===== config.mk =====
export PLATFORM = asap7
export DESIGN_NAME = draw_arbiter
export DESIGN_NICKNAME = d
export VERILOG_FILES = /design/src/rtl/draw_pkg.sv /design/src/rtl/rr_pick5.sv /design/src/rtl/draw_arbiter.sv
export SDC_FILE = /design/constraint.sdc
export NUM_CORES = 1
export LEC_CHECK = 0
export ABC_AREA = 1
export BUFFER_PORTS_ARGS = -buffer_cell BUFx2_ASAP7_75t_R
export CAP_MARGIN = 0
export CORE_ASPECT_RATIO = 1.4
export CORE_MARGIN = 2
export CORE_UTILIZATION = 49
export CORNER = BC
export CTS_CLUSTER_DIAMETER = 15
export DETAILED_ROUTE_END_ITERATION = 10
export GPL_TIMING_DRIVEN = 0
export PLACE_DENSITY_LB_ADDON = 0.12
export SETUP_SLACK_MARGIN = 30.0
export SLEW_MARGIN = 20
export SYNTH_ARGS = -nofsm -noshare
export SYNTH_HDL_FRONTEND = slang
export SYNTH_SLANG_ARGS = --single-unit

===== constraint.sdc =====
# times in ps, capacitances in fF
create_clock -name CLK -period 310 [get_ports CLK]
set_input_delay 0 -clock CLK [delete_from_list [all_inputs] [get_ports CLK]]
set_output_delay 0 -clock CLK [all_outputs]
set_load 1 [all_outputs]

===== src/rtl/draw_pkg.sv =====
// Shared SEL codes, REQ bit indices and arbiter state encoding for the draw path.
// Also used by the Mux_X/Mux_Y select logic, so the code values must not change.
package draw_pkg;

   localparam logic [2:0] REQ_CF = 3'd0;
   localparam logic [2:0] REQ_CD = 3'd1;
   localparam logic [2:0] REQ_RF = 3'd2;
   localparam logic [2:0] REQ_RD = 3'd3;
   localparam logic [2:0] REQ_LD = 3'd4;
   localparam logic [2:0] REQ_FU = 3'd5;

   localparam logic [3:0] SEL_CF   = 4'd0;
   localparam logic [3:0] SEL_CD   = 4'd1;
   localparam logic [3:0] SEL_RF   = 4'd2;
   localparam logic [3:0] SEL_RD   = 4'd3;
   localparam logic [3:0] SEL_LD   = 4'd4;
   localparam logic [3:0] SEL_FU   = 4'd10;
   localparam logic [3:0] SEL_IDLE = 4'd15;

   typedef enum logic [1:0] {
      ST_IDLE    = 2'd0,
      ST_SETTLE  = 2'd1,
      ST_ACTIVE  = 2'd2,
      ST_RELEASE = 2'd3
   } arb_state_e;

   function automatic logic [3:0] sel_code(input logic [2:0] idx);
      case (idx)
         REQ_CF:  sel_code = SEL_CF;
         REQ_CD:  sel_code = SEL_CD;
         REQ_RF:  sel_code = SEL_RF;
         REQ_RD:  sel_code = SEL_RD;
         REQ_LD:  sel_code = SEL_LD;
         REQ_FU:  sel_code = SEL_FU;
         default: sel_code = SEL_IDLE;
      endcase
   endfunction

   function automatic logic [2:0] oh5_to_idx(input logic [4:0] oh);
      oh5_to_idx = 3'd0;
      for (int i = 0; i < 5; i++) begin
         if (oh[i]) oh5_to_idx = 3'(i);
      end
   endfunction

endpackage


===== src/rtl/rr_pick5.sv =====
// Combinational 5-way round-robin picker: first set request at or after ptr_i,
// wrapping 4 -> 0. Zero latency; vld_o low when nothing is requested.
module rr_pick5 (
   input  logic [4:0] req_i,
   input  logic [2:0] ptr_i,
   output logic [4:0] pick_o,
   output logic       vld_o
);

   logic [2:0] idx;

   always_comb begin
      pick_o = '0;
      vld_o  = 1'b0;
      idx    = '0;
      for (int i = 0; i < 5; i++) begin
         idx = 3'((32'(ptr_i) + 32'(i)) % 32'd5);
         if (!vld_o && req_i[idx]) begin
            pick_o[idx] = 1'b1;
            vld_o       = 1'b1;
         end
      end
   end

endmodule


===== src/rtl/draw_arbiter.sv =====
// Pixel X/Y bus arbiter: FU absolute priority, CF..LD round-robin; SEL one cycle ahead of GNT,
// 3 idle cycles between owners. DRAW_ARB_TIMEOUT_EN adds a per-grant timeout with ABORT pulse.
module draw_arbiter
   import draw_pkg::*;
#(
   parameter int TIMEOUT_CYCLES = 4096,
   parameter int TO_W           = 13
) (
   input  logic       CLK,
   input  logic       RST,
   input  logic [5:0] REQ,
   input  logic [5:0] DONE,
   output logic [5:0] GNT,
   output logic [3:0] SEL,
   output logic       BUSY,
   output logic       ABORT
);

   arb_state_e state_q, state_d;
   logic [2:0] win_q, win_d;
   logic [2:0] ptr_q, ptr_d;
   logic [3:0] sel_q, sel_d;
   logic       abort_q, abort_d;

   logic [4:0] rr_pick;
   logic       rr_vld;
   logic       done_hit;
   logic       req_drop;
   logic       timeout_hit;

   rr_pick5 u_rr_pick5 (
      .req_i  (REQ[4:0]),
      .ptr_i  (ptr_q),
      .pick_o (rr_pick),
      .vld_o  (rr_vld)
   );

   assign done_hit = DONE[win_q];
   assign req_drop = !REQ[win_q];

`ifdef DRAW_ARB_TIMEOUT_EN
   logic [TO_W-1:0] to_cnt_q;

   // Held at zero outside ACTIVE, so it is already clear on the first ACTIVE cycle.
   always_ff @(posedge CLK) begin
      if (RST || state_q != ST_ACTIVE) begin
         to_cnt_q <= '0;
      end else begin
         to_cnt_q <= to_cnt_q + 1'b1;
      end
   end

   assign timeout_hit = (to_cnt_q == TO_W'(TIMEOUT_CYCLES - 1));
`else
   logic unused_timeout_cfg;
   assign unused_timeout_cfg = (TIMEOUT_CYCLES > 0) ^ (TO_W > 0);
   assign timeout_hit        = 1'b0;
`endif

   always_comb begin
      state_d = state_q;
      win_d   = win_q;
      ptr_d   = ptr_q;
      sel_d   = sel_q;
      abort_d = 1'b0;

      case (state_q)
         ST_IDLE: begin
            if (REQ[REQ_FU]) begin
               win_d   = REQ_FU;
               sel_d   = SEL_FU;
               state_d = ST_SETTLE;
            end else if (rr_vld) begin
               win_d   = oh5_to_idx(rr_pick);
               sel_d   = sel_code(oh5_to_idx(rr_pick));
               state_d = ST_SETTLE;
            end
         end
         ST_SETTLE: begin
            state_d = ST_ACTIVE;
         end
         ST_ACTIVE: begin
            if (done_hit || req_drop || timeout_hit) begin
               state_d = ST_RELEASE;
               sel_d   = SEL_IDLE;
               // A completion or request drop on the timeout cycle wins over the abort.
               abort_d = timeout_hit && !done_hit && !req_drop;
               if (win_q != REQ_FU) begin
                  ptr_d = (win_q == REQ_LD) ? REQ_CF : win_q + 3'd1;
               end
            end
         end
         ST_RELEASE: begin
            state_d = ST_IDLE;
         end
         default: begin
            state_d = ST_IDLE;
            sel_d   = SEL_IDLE;
         end
      endcase
   end

   always_ff @(posedge CLK) begin
      if (RST) begin
         state_q <= ST_IDLE;
         win_q   <= REQ_CF;
         ptr_q   <= REQ_CF;
         sel_q   <= SEL_IDLE;
         abort_q <= 1'b0;
      end else begin
         state_q <= state_d;
         win_q   <= win_d;
         ptr_q   <= ptr_d;
         sel_q   <= sel_d;
         abort_q <= abort_d;
      end
   end

   always_comb begin
      GNT = '0;
      if (state_q == ST_ACTIVE) GNT[win_q] = 1'b1;
   end

   assign SEL   = sel_q;
   assign BUSY  = (state_q != ST_IDLE);
   assign ABORT = abort_q;

endmodule


==> results of run 1 <==
[registers in the layout (all words and copies together), names as in the netlist]
| name | count |
|---|---|
| win_q | 3 |
| SEL | 4 |
| ptr_q | 3 |
| state_q | 2 |
[metal layers]
metal | vias up | part of all wire
M4 | 15 | 0.075
M7 | - | 0
M6 | 0 | 0
M5 | 2 | 0.027
M3 | 66 | 0.53
M2 | 1042 | 0.36
M1 | 841 | -
[cell usage in the layout, fill, tap and decap left out]
cell	instances
AND2x2	5
DFFHQNx1	12
INVx1	38
BUFx6f	3
AO221x1	2
AO21x1	8
INVx4	2
AOI21x1	23
AOI22x1	4
NAND3x2	2
BUFx2	31
XOR2x2	1
BUFx4	1
INVx3	1
NOR2x2	6
BUFx3	20
INVx2	2
AO22x1	1
NOR3x1	3
TIELOx1	1
OA21x2	8
NAND3x1	6
BUFx12	2
OAI21x1	26
NAND2x1	24
NOR2x1	30
BUFx4f	1
XNOR2x2	1
NAND2x2	11
INVx8	1
AND3x1	7
[worst max-delay path, cell delays in order (launching register included)]
cell and delay, ps:
DFFHQNx1 44, BUFx12 23, INVx4 10, NAND2x2 16
NAND2x2 14, BUFx3 18, OAI21x1 8, OA21x2 17
AOI21x1 8, INVx2 12, NAND2x1 9, OAI21x1 18
NAND2x2 14, BUFx6f 18, NAND2x2 8, AOI21x1 13
NAND2x2 8
[power by group through the flow]
stage / registers (W) / logic [W] / clock network (W)
finish: 0.000104 / 0.000515 / 0.0000426
global route: 0.000105 / 0.000538 / 0.0000455
CTS: 0.000105 / 0.000482 / 0.0000429
detailed placement: 0.000107 / 0.000462 / 0
global placement: 0.000107 / 0.000462 / 0
floorplan: 0.000106 / 0.000415 / 0
[through the flow]
| stage | cell area (um2) | setup slack (ps) | utilization |
|---|---|---|---|
| 2_1_floorplan | 25.7 | 36.5 | - |
| 5_1_grt | 31.5 | 28.1 | 0.622 |
| 3_3_place_gp | 28.9 | 17.0 | 0.570 |
| 3_5_place_dp | 28.9 | 15.8 | 0.570 |
| 4_1_cts | 30.0 | 35.1 | 0.593 |
| 6_report | 31.5 | 40.7 | 0.622 |
[kinds of logic (layout without fill, tap and decap cells)]
logic type	count (synthesis)	in the layout	share of synthesized area
simple gates	94	94	0.398
compound gates	72	72	0.321
buf+inv	54	102	0.131
flops	12	12	0.136
xor+xnor	2	2	0.0125
other cells	1	1	0.00170
[how the worst max path moves through the flow]
stage / from / endpoint / slack, ps / depth (start not counted)
after floorplan: ptr_q[2] / SEL[1] / 36 / 14
after global placement: ptr_q[2] / SEL[1] / 17 / 14
after detailed placement: ptr_q[2] / SEL[1] / 16 / 14
after CTS: ptr_q[0] / SEL[1] / 35 / 16
after global routing: ptr_q[0] / SEL[1] / 28 / 15
final: ptr_q[0] / SEL[1] / 41 / 16
[cell usage after synthesis]
master	n	area share
BUFx6f	1	0.0057
AND3x1	7	0.024
AO21x1	8	0.027
NAND3x2	2	0.023
BUFx12f	2	0.020
INVx8	1	0.0057
OAI21x1	26	0.12
DFFHQNx1	12	0.14
NAND3x1	6	0.037
XNOR2x2	1	0.0062
AOI21x1	23	0.10
OA21x2	8	0.032
INVx2	1	0.0023
NAND2x2	10	0.057
INVx1	39	0.066
TIELOx1	1	0.0017
NOR3x1	3	0.019
BUFx3	1	0.0034
XOR2x2	1	0.0062
INVx4	2	0.0068
AOI22x1	4	0.023
NAND2x1	25	0.085
INVx3	1	0.0028
AO221x1	2	0.011
BUFx2	6	0.017
NOR2x2	6	0.034
AND2x2	5	0.017
NOR2x1	30	0.10
AO22x1	1	0.0051
[final cells by class]
| type | count | area (um2) | share of cell area |
|---|---|---|---|
| Multi-Input combinational cell | 168 | 18.8 | 0.598 |
| Timing Repair Buffer | 44 | 3.66 | 0.116 |
| Sequential cell | 12 | 3.50 | 0.111 |
| Inverter | 44 | 2.17 | 0.0690 |
| Tap cell | 62 | 1.81 | 0.0574 |
| Buffer | 10 | 1.14 | 0.0361 |
| Clock buffer | 4 | 0.335 | 0.0106 |
| Tie cell | 1 | 0.0437 | 0.00139 |
[repair_timing]
item / 4_1_cts / 5_1_grt
endpoints found under the hold margin: 7 / 0
cloned: 0 / 1
hold buffers: 3 / 0
endpoints found under the setup margin: 2 / 5
setup buffers: 6 / 15
gates resized for setup: 0 / 4
pin swaps: 3 / 17
==> impl_results.md, run 1 <==
* Final Slew Violations at 0
* # diodes at 0
* Clock latency at the later pin of the worst-skew pair at 31 ps
* Vias in the first global route at 1825
* Sequential share of power at 0.157
* Rel. slew slack at 0.804
* H-tree levels at 1
* Ports at 26
* Fraction of layout instances using a drive strength above 1 at 0.346
* Register bit count reported by yosys at 12
* Max Freq at 3710 MHz
* Total wire length at 510 um
* FP Rows at 31
* Area grow syn2layout at 22.7%
* Int Pwr at 0.000311 W
* Number of vias per cell at 5.70
* Max Buffers Root-to-Sink at 2
* WHS Path Cells at 4
* RSZ-0062 raised after global routing: yes
* Fin crit share at 0.869
* Sequential area share after synthesis at 0.136
* Setup TNS at 0 ps
* Clock power share at 0.064
* CP Class: register to register
* P per Cell Area at 21000 nW/um2
* CTS tree: built
* GR Layer Usage M3 at 0.105
* Cts bufs inserted at 3
* Critical Path RT at 335 ps
* Post-route M2 wirelength at 183 um
* Post-route ant nets at 0
* Max-cap violations at 0
* Tot GR Track Use at 0.0482
* # port buffers at 19
* Initial Util at 0.507
* NetSw at 0.000351 W
* Status: completed
* Mapped Nets at 249
* Mapped Area at 25.7 um2
* Total global routing overflow at 0
* Final Hold Vio Count at 0
* Chip Height at 12.6 um
* Final setup viols at 0
* Final min period at 269 ps
* Clock Pin Slew Worst Setup and Hold Paths at 19 ps
* RD Place Congestion at 0.541
* Pleak at 20.7 nW
* Mapped Avg Cell Area at 0.109 um2
* CP max FO at 5
* DRC at 0
* Routed M3 length at 272 um
* Nets at 298
* GR Util M4 at 0.0194
* Class of the worst hold path: input pin to register
* DR iter-0 viols at 34
* Critical Path AT at 294 ps
* Net Sw Frac at 0.530
* R2r endpoint: SEL[1]
* CP Capture Type: register
* FF-to-FF path depth at 16
* Vias at 1966
* Worst slew pin tran at 62.6 ps
* Combinational share of power at 0.778
* Max rail drop VDD at 2820 uV
* CTS sink cnt at 12
* Hold Slack at 0.649 ps
* Chip width at 10.1 um
* Root Driver: BUFx2
* Drt wl/cell at 1.48 um
* Non-Filler Instances at 345
* Hold EP: SEL[3]
* Gr busiest metal: M3
* Largest net degree at the start of global routing at 11
* Reg-to-reg slack, setup at 41 ps
* Min-delay src: RST
* Die area at 127 um2
* Placed cell count at 316
* First-pass GRT wire length at 816 um
* Netlist cell types at 29
* Crit start category: register
* Core area at 50.6 um2
* M4 wire len at 38 um
* Fill count at 318
* DP Wirelength at 413 um
* Drt first pass iters at 2
* Yosys Warn Count at 1
* Final Skew at 2.17 ps
* Grt M2 use at 0.0935
* Synth Instances at 235
* Power, Total at 0.000662 W
* R2r startpoint: ptr_q[0]
Power figures use the tool's default switching activity.
==> run 2: changes to the inputs <==
Settings changed: ABC_AREA 1 to 0.
==> run 2 against run 1 <==
Net effect:
- utilization decreased by 1.4 points
- hold slack improved by 5.0 ps
- sequential power is 19% lower
- critical path depth down 7
- global-route usage rose by 0.48 points
- register-to-register slack better by 3 ps
- clock skew barely moved
- clock power fell by 4%
- fmax rose by 1.1%
- critical endpoint unchanged
==> impl_results.md, run 2 <==
* Status: completed
* Hold EP: SEL[3]
* Core area at 42.0 um2
* Top cell type's share of synthesized area at 0.160
* Dpl cell area at 25.0 um2
* DP Wirelength at 404 um
* Critical Path RT at 333 ps
* Crit start category: register
* Post-route M2 wirelength at 173 um
* Register bit count reported by yosys at 12
* Final min period at 266 ps
* H-tree levels at 1
* Placed cell count at 270
* Die area at 115 um2
* Routed M3 length at 272 um
* Critical Path AT at 290 ps
* CP max-delay cell: DFFHQNx1
* Ports at 26
* Max-cap violations at 0
* DRC at 0
* WHS Path Cells at 4
* Crit path top cell by count: NAND2x1
* Vias in the first global route at 1780
* CP Class: register to register
* Class of the worst hold path: input pin to register
* Top FF cell, synth: DFFHQNx1
* Sequential area share after synthesis at 0.160
* Max Freq at 3750 MHz
* Final instance area at 25.6 um2
* RSZ-0062 raised after global routing: no
* Tot GR Track Use at 0.0531
* Most common cell after layout, fill and taps aside: BUFx2
* Fill count at 267
* Worst slew pin tran at 54.5 ps
* CP delay by family, top: compound AO/OA/AOI/OAI gates
* Crit-path max cell delay at 55 ps
* CTS tree: built
* Drt first pass iters at 3
* DR iter-0 viols at 37
* Fin crit share at 0.859
* Max Buffers Root-to-Sink at 2
* Most frequent cells in the layout: BUFx2 (36), INVx1 (19), OA21x2 (15)
* CTS sink cnt at 12
* Main area contributors after synthesis: DFFHQNx1 (16%), OA21x2 (7.0%), OA211x2 (6.4%), AND3x1 (5.2%), AND2x2 (4.4%)
* Rel. slew slack at 0.830
* Drt wl/cell at 1.79 um
* Post-synthesis async set-or-reset flop share at 0
* Pleak at 16.8 nW
* Yosys Warn Count at 1
* Setup WS pre-CTS at 42.6 ps
* Chip Height at 11.9 um
* Top Metal Used: M5
* First-pass GRT wire length at 811 um
* CTS resizes at 0
* Critical-path cell list: BUFx2, XNOR2x2, NAND2x1, OA22x2, NOR3x2, AO21x1, BUFx6f, NAND2x1, OA33x2
* RD Place Congestion at 0.517
* Initial Util at 0.520
* Commonest cells post-synth: INVx1 (19), OA21x2 (15), AND3x1 (13)
* Fraction of layout instances using a drive strength above 1 at 0.493
* Worst setup margin at 43.7 ps
* Final Skew at 2.12 ps
* P per Cell Area at 13700 nW/um2
* Clock Pin Slew Worst Setup and Hold Paths at 17 ps
* R2r endpoint: SEL[1]
* CP Capture Type: register
* Mapped Nets at 207
* Top-count cell post-synth: INVx1
* Final Hold Vio Count at 0
* Area grow syn2layout at 17.0%
* M4 wire len at 31 um
* Final setup viols at 0
* Netlist cell types at 39
* Chip width at 9.65 um
* Cts bufs inserted at 3
* Min-delay src: REQ[5]
* Power, Total at 0.000352 W
* Number of vias per cell at 6.71
* Vias at 1860
* Total wire length at 497 um
* CP bufs+invs at 2
* Max rail drop VDD at 5690 uV
* Root Driver: BUFx2
* # diodes at 0
* Clock latency at the later pin of the worst-skew pair at 30 ps
* Reg-to-reg slack, setup at 44 ps
* Mapped Area at 21.9 um2
* R2r startpoint: ptr_q[2]
* Synth Instances at 193
* Mapped Avg Cell Area at 0.113 um2
* Max reg flops at 4
* CP max FO at 10
* FP Rows at 28
* FF-to-FF path depth at 9
* # port buffers at 21
* Largest net degree at the start of global routing at 11
* Dominant cell type by area after synthesis: DFFHQNx1
* Final Slew Violations at 0
* Non-Filler Instances at 277
* Total global routing overflow at 0
* Nets at 236
* Post-route ant nets at 0
* Setup TNS at 0 ps
## run 2: layer usage
layer | GRT usage | up-vias
M7 | 0 | -
M6 | 0 | 0
M5 | 0.0190 | 0
M4 | 0.00653 | 16
M3 | 0.120 | 95
M2 | 0.106 | 994
M1 | - | 755
## run 2: layout make-up
cell class	instances	area, um2	share of cell area
Tie cell	1	0.0437	0.00171
Tap cell	56	1.63	0.0638
Clock buffer	4	0.335	0.0131
Sequential cell	12	3.50	0.137
Buffer	17	1.65	0.0644
Inverter	21	1.01	0.0393
Timing Repair Buffer	24	1.75	0.0684
Multi-Input combinational cell	142	15.7	0.613
## run 2: worst min-delay path, delay by kind of cell
| kind | cells | cell delay (ps) |
|---|---|---|
| compound gates | 1 | 6 |
| simple gates | 1 | 11 |
| buf+inv | 2 | 30 |
## run 2: kinds of logic after synthesis
| family | synth area share |
|---|---|
| simple gates | 0.323 |
| compound gates | 0.366 |
| buf+inv | 0.121 |
| flops | 0.160 |
| xor+xnor | 0.0220 |
| fa+ha+maj | 0.00600 |
| other cells | 0.00200 |
## run 2: power by group
group / switching (W) / total [W] / internal (W)
clock: 0.0000199 / 0.0000407 / 0.0000208
combinational: 0.000116 / 0.000227 / 0.000110
sequential: 0.00000644 / 0.0000843 / 0.0000778
total: 0.000143 / 0.000352 / 0.000209
## run 2: metrics by stage
stage | hold WS (ps) | util
finish | 5.65 | 0.609
global route | 4.93 | 0.609
CTS | 4.46 | 0.609
detailed placement | 18.6 | 0.595
global placement | 18.7 | 0.595
floorplan | 15.6 | -
## run 2: worst max path at each step
stage | start | endpoint | slack (ps) | depth (start not counted)
finish | ptr_q[2] | SEL[1] | 44 | 9
global route | ptr_q[2] | SEL[1] | 35 | 9
CTS | ptr_q[2] | SEL[1] | 45 | 9
detailed placement | ptr_q[2] | SEL[1] | 43 | 9
global placement | ptr_q[2] | SEL[1] | 43 | 9
floorplan | ptr_q[2] | win_q[1] | 60 | 10
## run 2: timing repair
item | CTS | global route
hold endpoints to repair | 4 | 0
hold buffers | 3 | 0
setup buffers | 0 | 0
==> run 3: changes to the inputs <==
--- a/config.mk
+++ b/config.mk
@@ -10,5 +10,7 @@
 export CAP_MARGIN = 0
+export CELL_PAD_IN_SITES_DETAIL_PLACEMENT = 2
+export CELL_PAD_IN_SITES_GLOBAL_PLACEMENT = 2
 export CORE_ASPECT_RATIO = 1.4
 export CORE_MARGIN = 2
-export CORE_UTILIZATION = 49
+export CORE_UTILIZATION = 36
 export CORNER = BC
==> constraint.sdc (replaced) <==
# times in ps, capacitances in fF
create_clock -name CLK -period 310 [get_ports CLK]
set_input_delay 62 -clock CLK [delete_from_list [all_inputs] [get_ports CLK]]
set_output_delay 62 -clock CLK [all_outputs]
set_load 1 [all_outputs]
==> run 3 against run 2 <==
Net effect:
- sequential cell count stayed put
- wire length is 22% higher
- sequential share of layout area hardly changed
- critical path depth stayed put
- hold slack better by 42 ps
- worst setup slack worse by 4.5 ps
- sequential power hardly changed
- fmax is 1.7% lower
- register-to-register slack worse by 5 ps
- utilization is 17 points lower
- clock skew is 0.22 ps lower
- cell count is 2.5% higher
==> impl_results.md, run 3 (synthesized netlist as in run 2, its figures left out) <==
* First-pass GRT wire length at 943 um
* Hold Slack at 47.7 ps
* RSZ-0062 raised after global routing: no
* Critical-path cell list: BUFx2, XNOR2x2, NAND2x1, OA22x2, NOR3x2, AO21x1, BUFx6f, NAND2x1, OA33x2
* Largest net degree at the start of global routing at 11
* Drt wl/cell at 2.13 um
* Max-cap violations at 0
* FP Rows at 33
* Initial Util at 0.376
* Number of vias per cell at 6.56
* Fill count at 411
* Max Buffers Root-to-Sink at 2
* Final setup viols at 0
* Status: completed
* CP max-delay cell: DFFHQNx1
* Final Hold Vio Count at 0
* # diodes at 0
* Max rail drop VDD at 1870 uV
* CP max FO at 10
* CP Class: register to register
* Max reg flops at 4
* Routed M3 length at 358 um
* Post-route ant nets at 0
* DRC at 0
* Most frequent cells in the layout: BUFx2 (33), INVx1 (19), OA21x2 (15)
* Clock Pin Slew Worst Setup and Hold Paths at 17 ps
* Drt first pass iters at 3
* Critical Path AT at 295 ps
* Worst slew pin tran at 56.8 ps
* P per Cell Area at 13800 nW/um2
* CTS sink cnt at 12
* Setup Buffers After CTS at 0
* CP Capture Type: register
* Root Driver: BUFx2
* Pleak at 16.7 nW
* Total global routing overflow at 0
* # port buffers at 21
* DR iter-0 viols at 39
* RD Place Congestion at 0.531
* Hold Buf Count CTS at 0
* Crit-path max cell delay at 55 ps
* Tot GR Track Use at 0.0520
* Vias in the first global route at 1854
* H-tree levels at 1
* Crit path top cell by count: NAND2x1
* Final instance area at 25.7 um2
* Fin crit share at 0.874
* Final Slew Violations at 0
* Post-route M2 wirelength at 207 um
* Clock latency at the later pin of the worst-skew pair at 30 ps
* Vias at 1864
* Chip width at 10.6 um
* Nets at 233
* Total wire length at 605 um
* Core area at 58.2 um2
* Area grow syn2layout at 17.3%
* Chip Height at 13.2 um
* Ports at 26
* Final Skew at 1.90 ps
* Class of the worst hold path: input pin to register
* Dpl cell area at 25.3 um2
* Crit start category: register
* M4 wire len at 21 um
* Die area at 140 um2
* CTS resizes at 0
* Critical Path RT at 334 ps
* Fraction of layout instances using a drive strength above 1 at 0.486
* Rel. slew slack at 0.822
* Max Freq at 3690 MHz
* Setup TNS at 0 ps
* Most common cell after layout, fill and taps aside: BUFx2
* Cts bufs inserted at 3
* CTS tree: built
* DP Wirelength at 498 um
* Final min period at 271 ps
[run 3: changes by cell type in the layout (fill, tap and decap cells not counted)]
cell / delta
BUFx2: -3
[run 3: final cells by class]
type,instances,area (um2),area share
repair buffers,21,1.53,0.0597
inverters,21,1.01,0.0392
tie cells,1,0.0437,0.00170
multi-input cells,142,15.7,0.611
plain buffers,17,1.65,0.0642
clock buffers,4,0.335,0.0131
flip-flops and latches,12,3.50,0.136
well taps,66,1.92,0.0750
[run 3: metrics by stage]
step / worst slack [ps] / util / std cells / power, W
6_report: 39.1 / 0.441 / 284 / 0.000355
5_1_grt: 30.1 / 0.441 / 284 / 0.000367
4_1_cts: 41.4 / 0.441 / 284 / 0.000356
3_5_place_dp: 19.8 / 0.435 / 280 / 0.000317
3_3_place_gp: 21.4 / 0.435 / 280 / 0.000312
2_1_floorplan: 49.9 / - / 193 / 0.000281
[run 3: worst max-delay path: cells and delay by family (launching register included)]
kind,cells,cell delay (ps)
XOR/XNOR,1,35
AND/OR/NAND/NOR,3,46
buffers and inverters,2,52
AO/OA/AOI/OAI,3,71
flip-flops,1,55
[run 3: report_power, final]
part | total [W] | internal [W] | switching (W) | leakage, nW
Combinational | 0.000229 | 0.000110 | 0.000119 | 14.6
Sequential | 0.0000845 | 0.0000778 | 0.00000668 | 1.84
Clock | 0.0000409 | 0.0000208 | 0.0000201 | 0.217
[run 3: path summary, 6_finish.rpt]
path	slack (ps)	cells past startpoint	from	end
setup / recovery	39	9	ptr_q[2]	SEL[1]
hold / removal	48	2	RST	ptr_q[2]
setup reg to reg	39	9	ptr_q[2]	SEL[1]
hold reg to reg	52	2	SEL[2]	SEL[2]
[run 3: metal layers]
metal,track usage,share of wire
M2,0.0939,0.34
M3,0.129,0.59
M4,0.00668,0.035
M5,0.0161,0.031
M6,0,0
M7,0,0
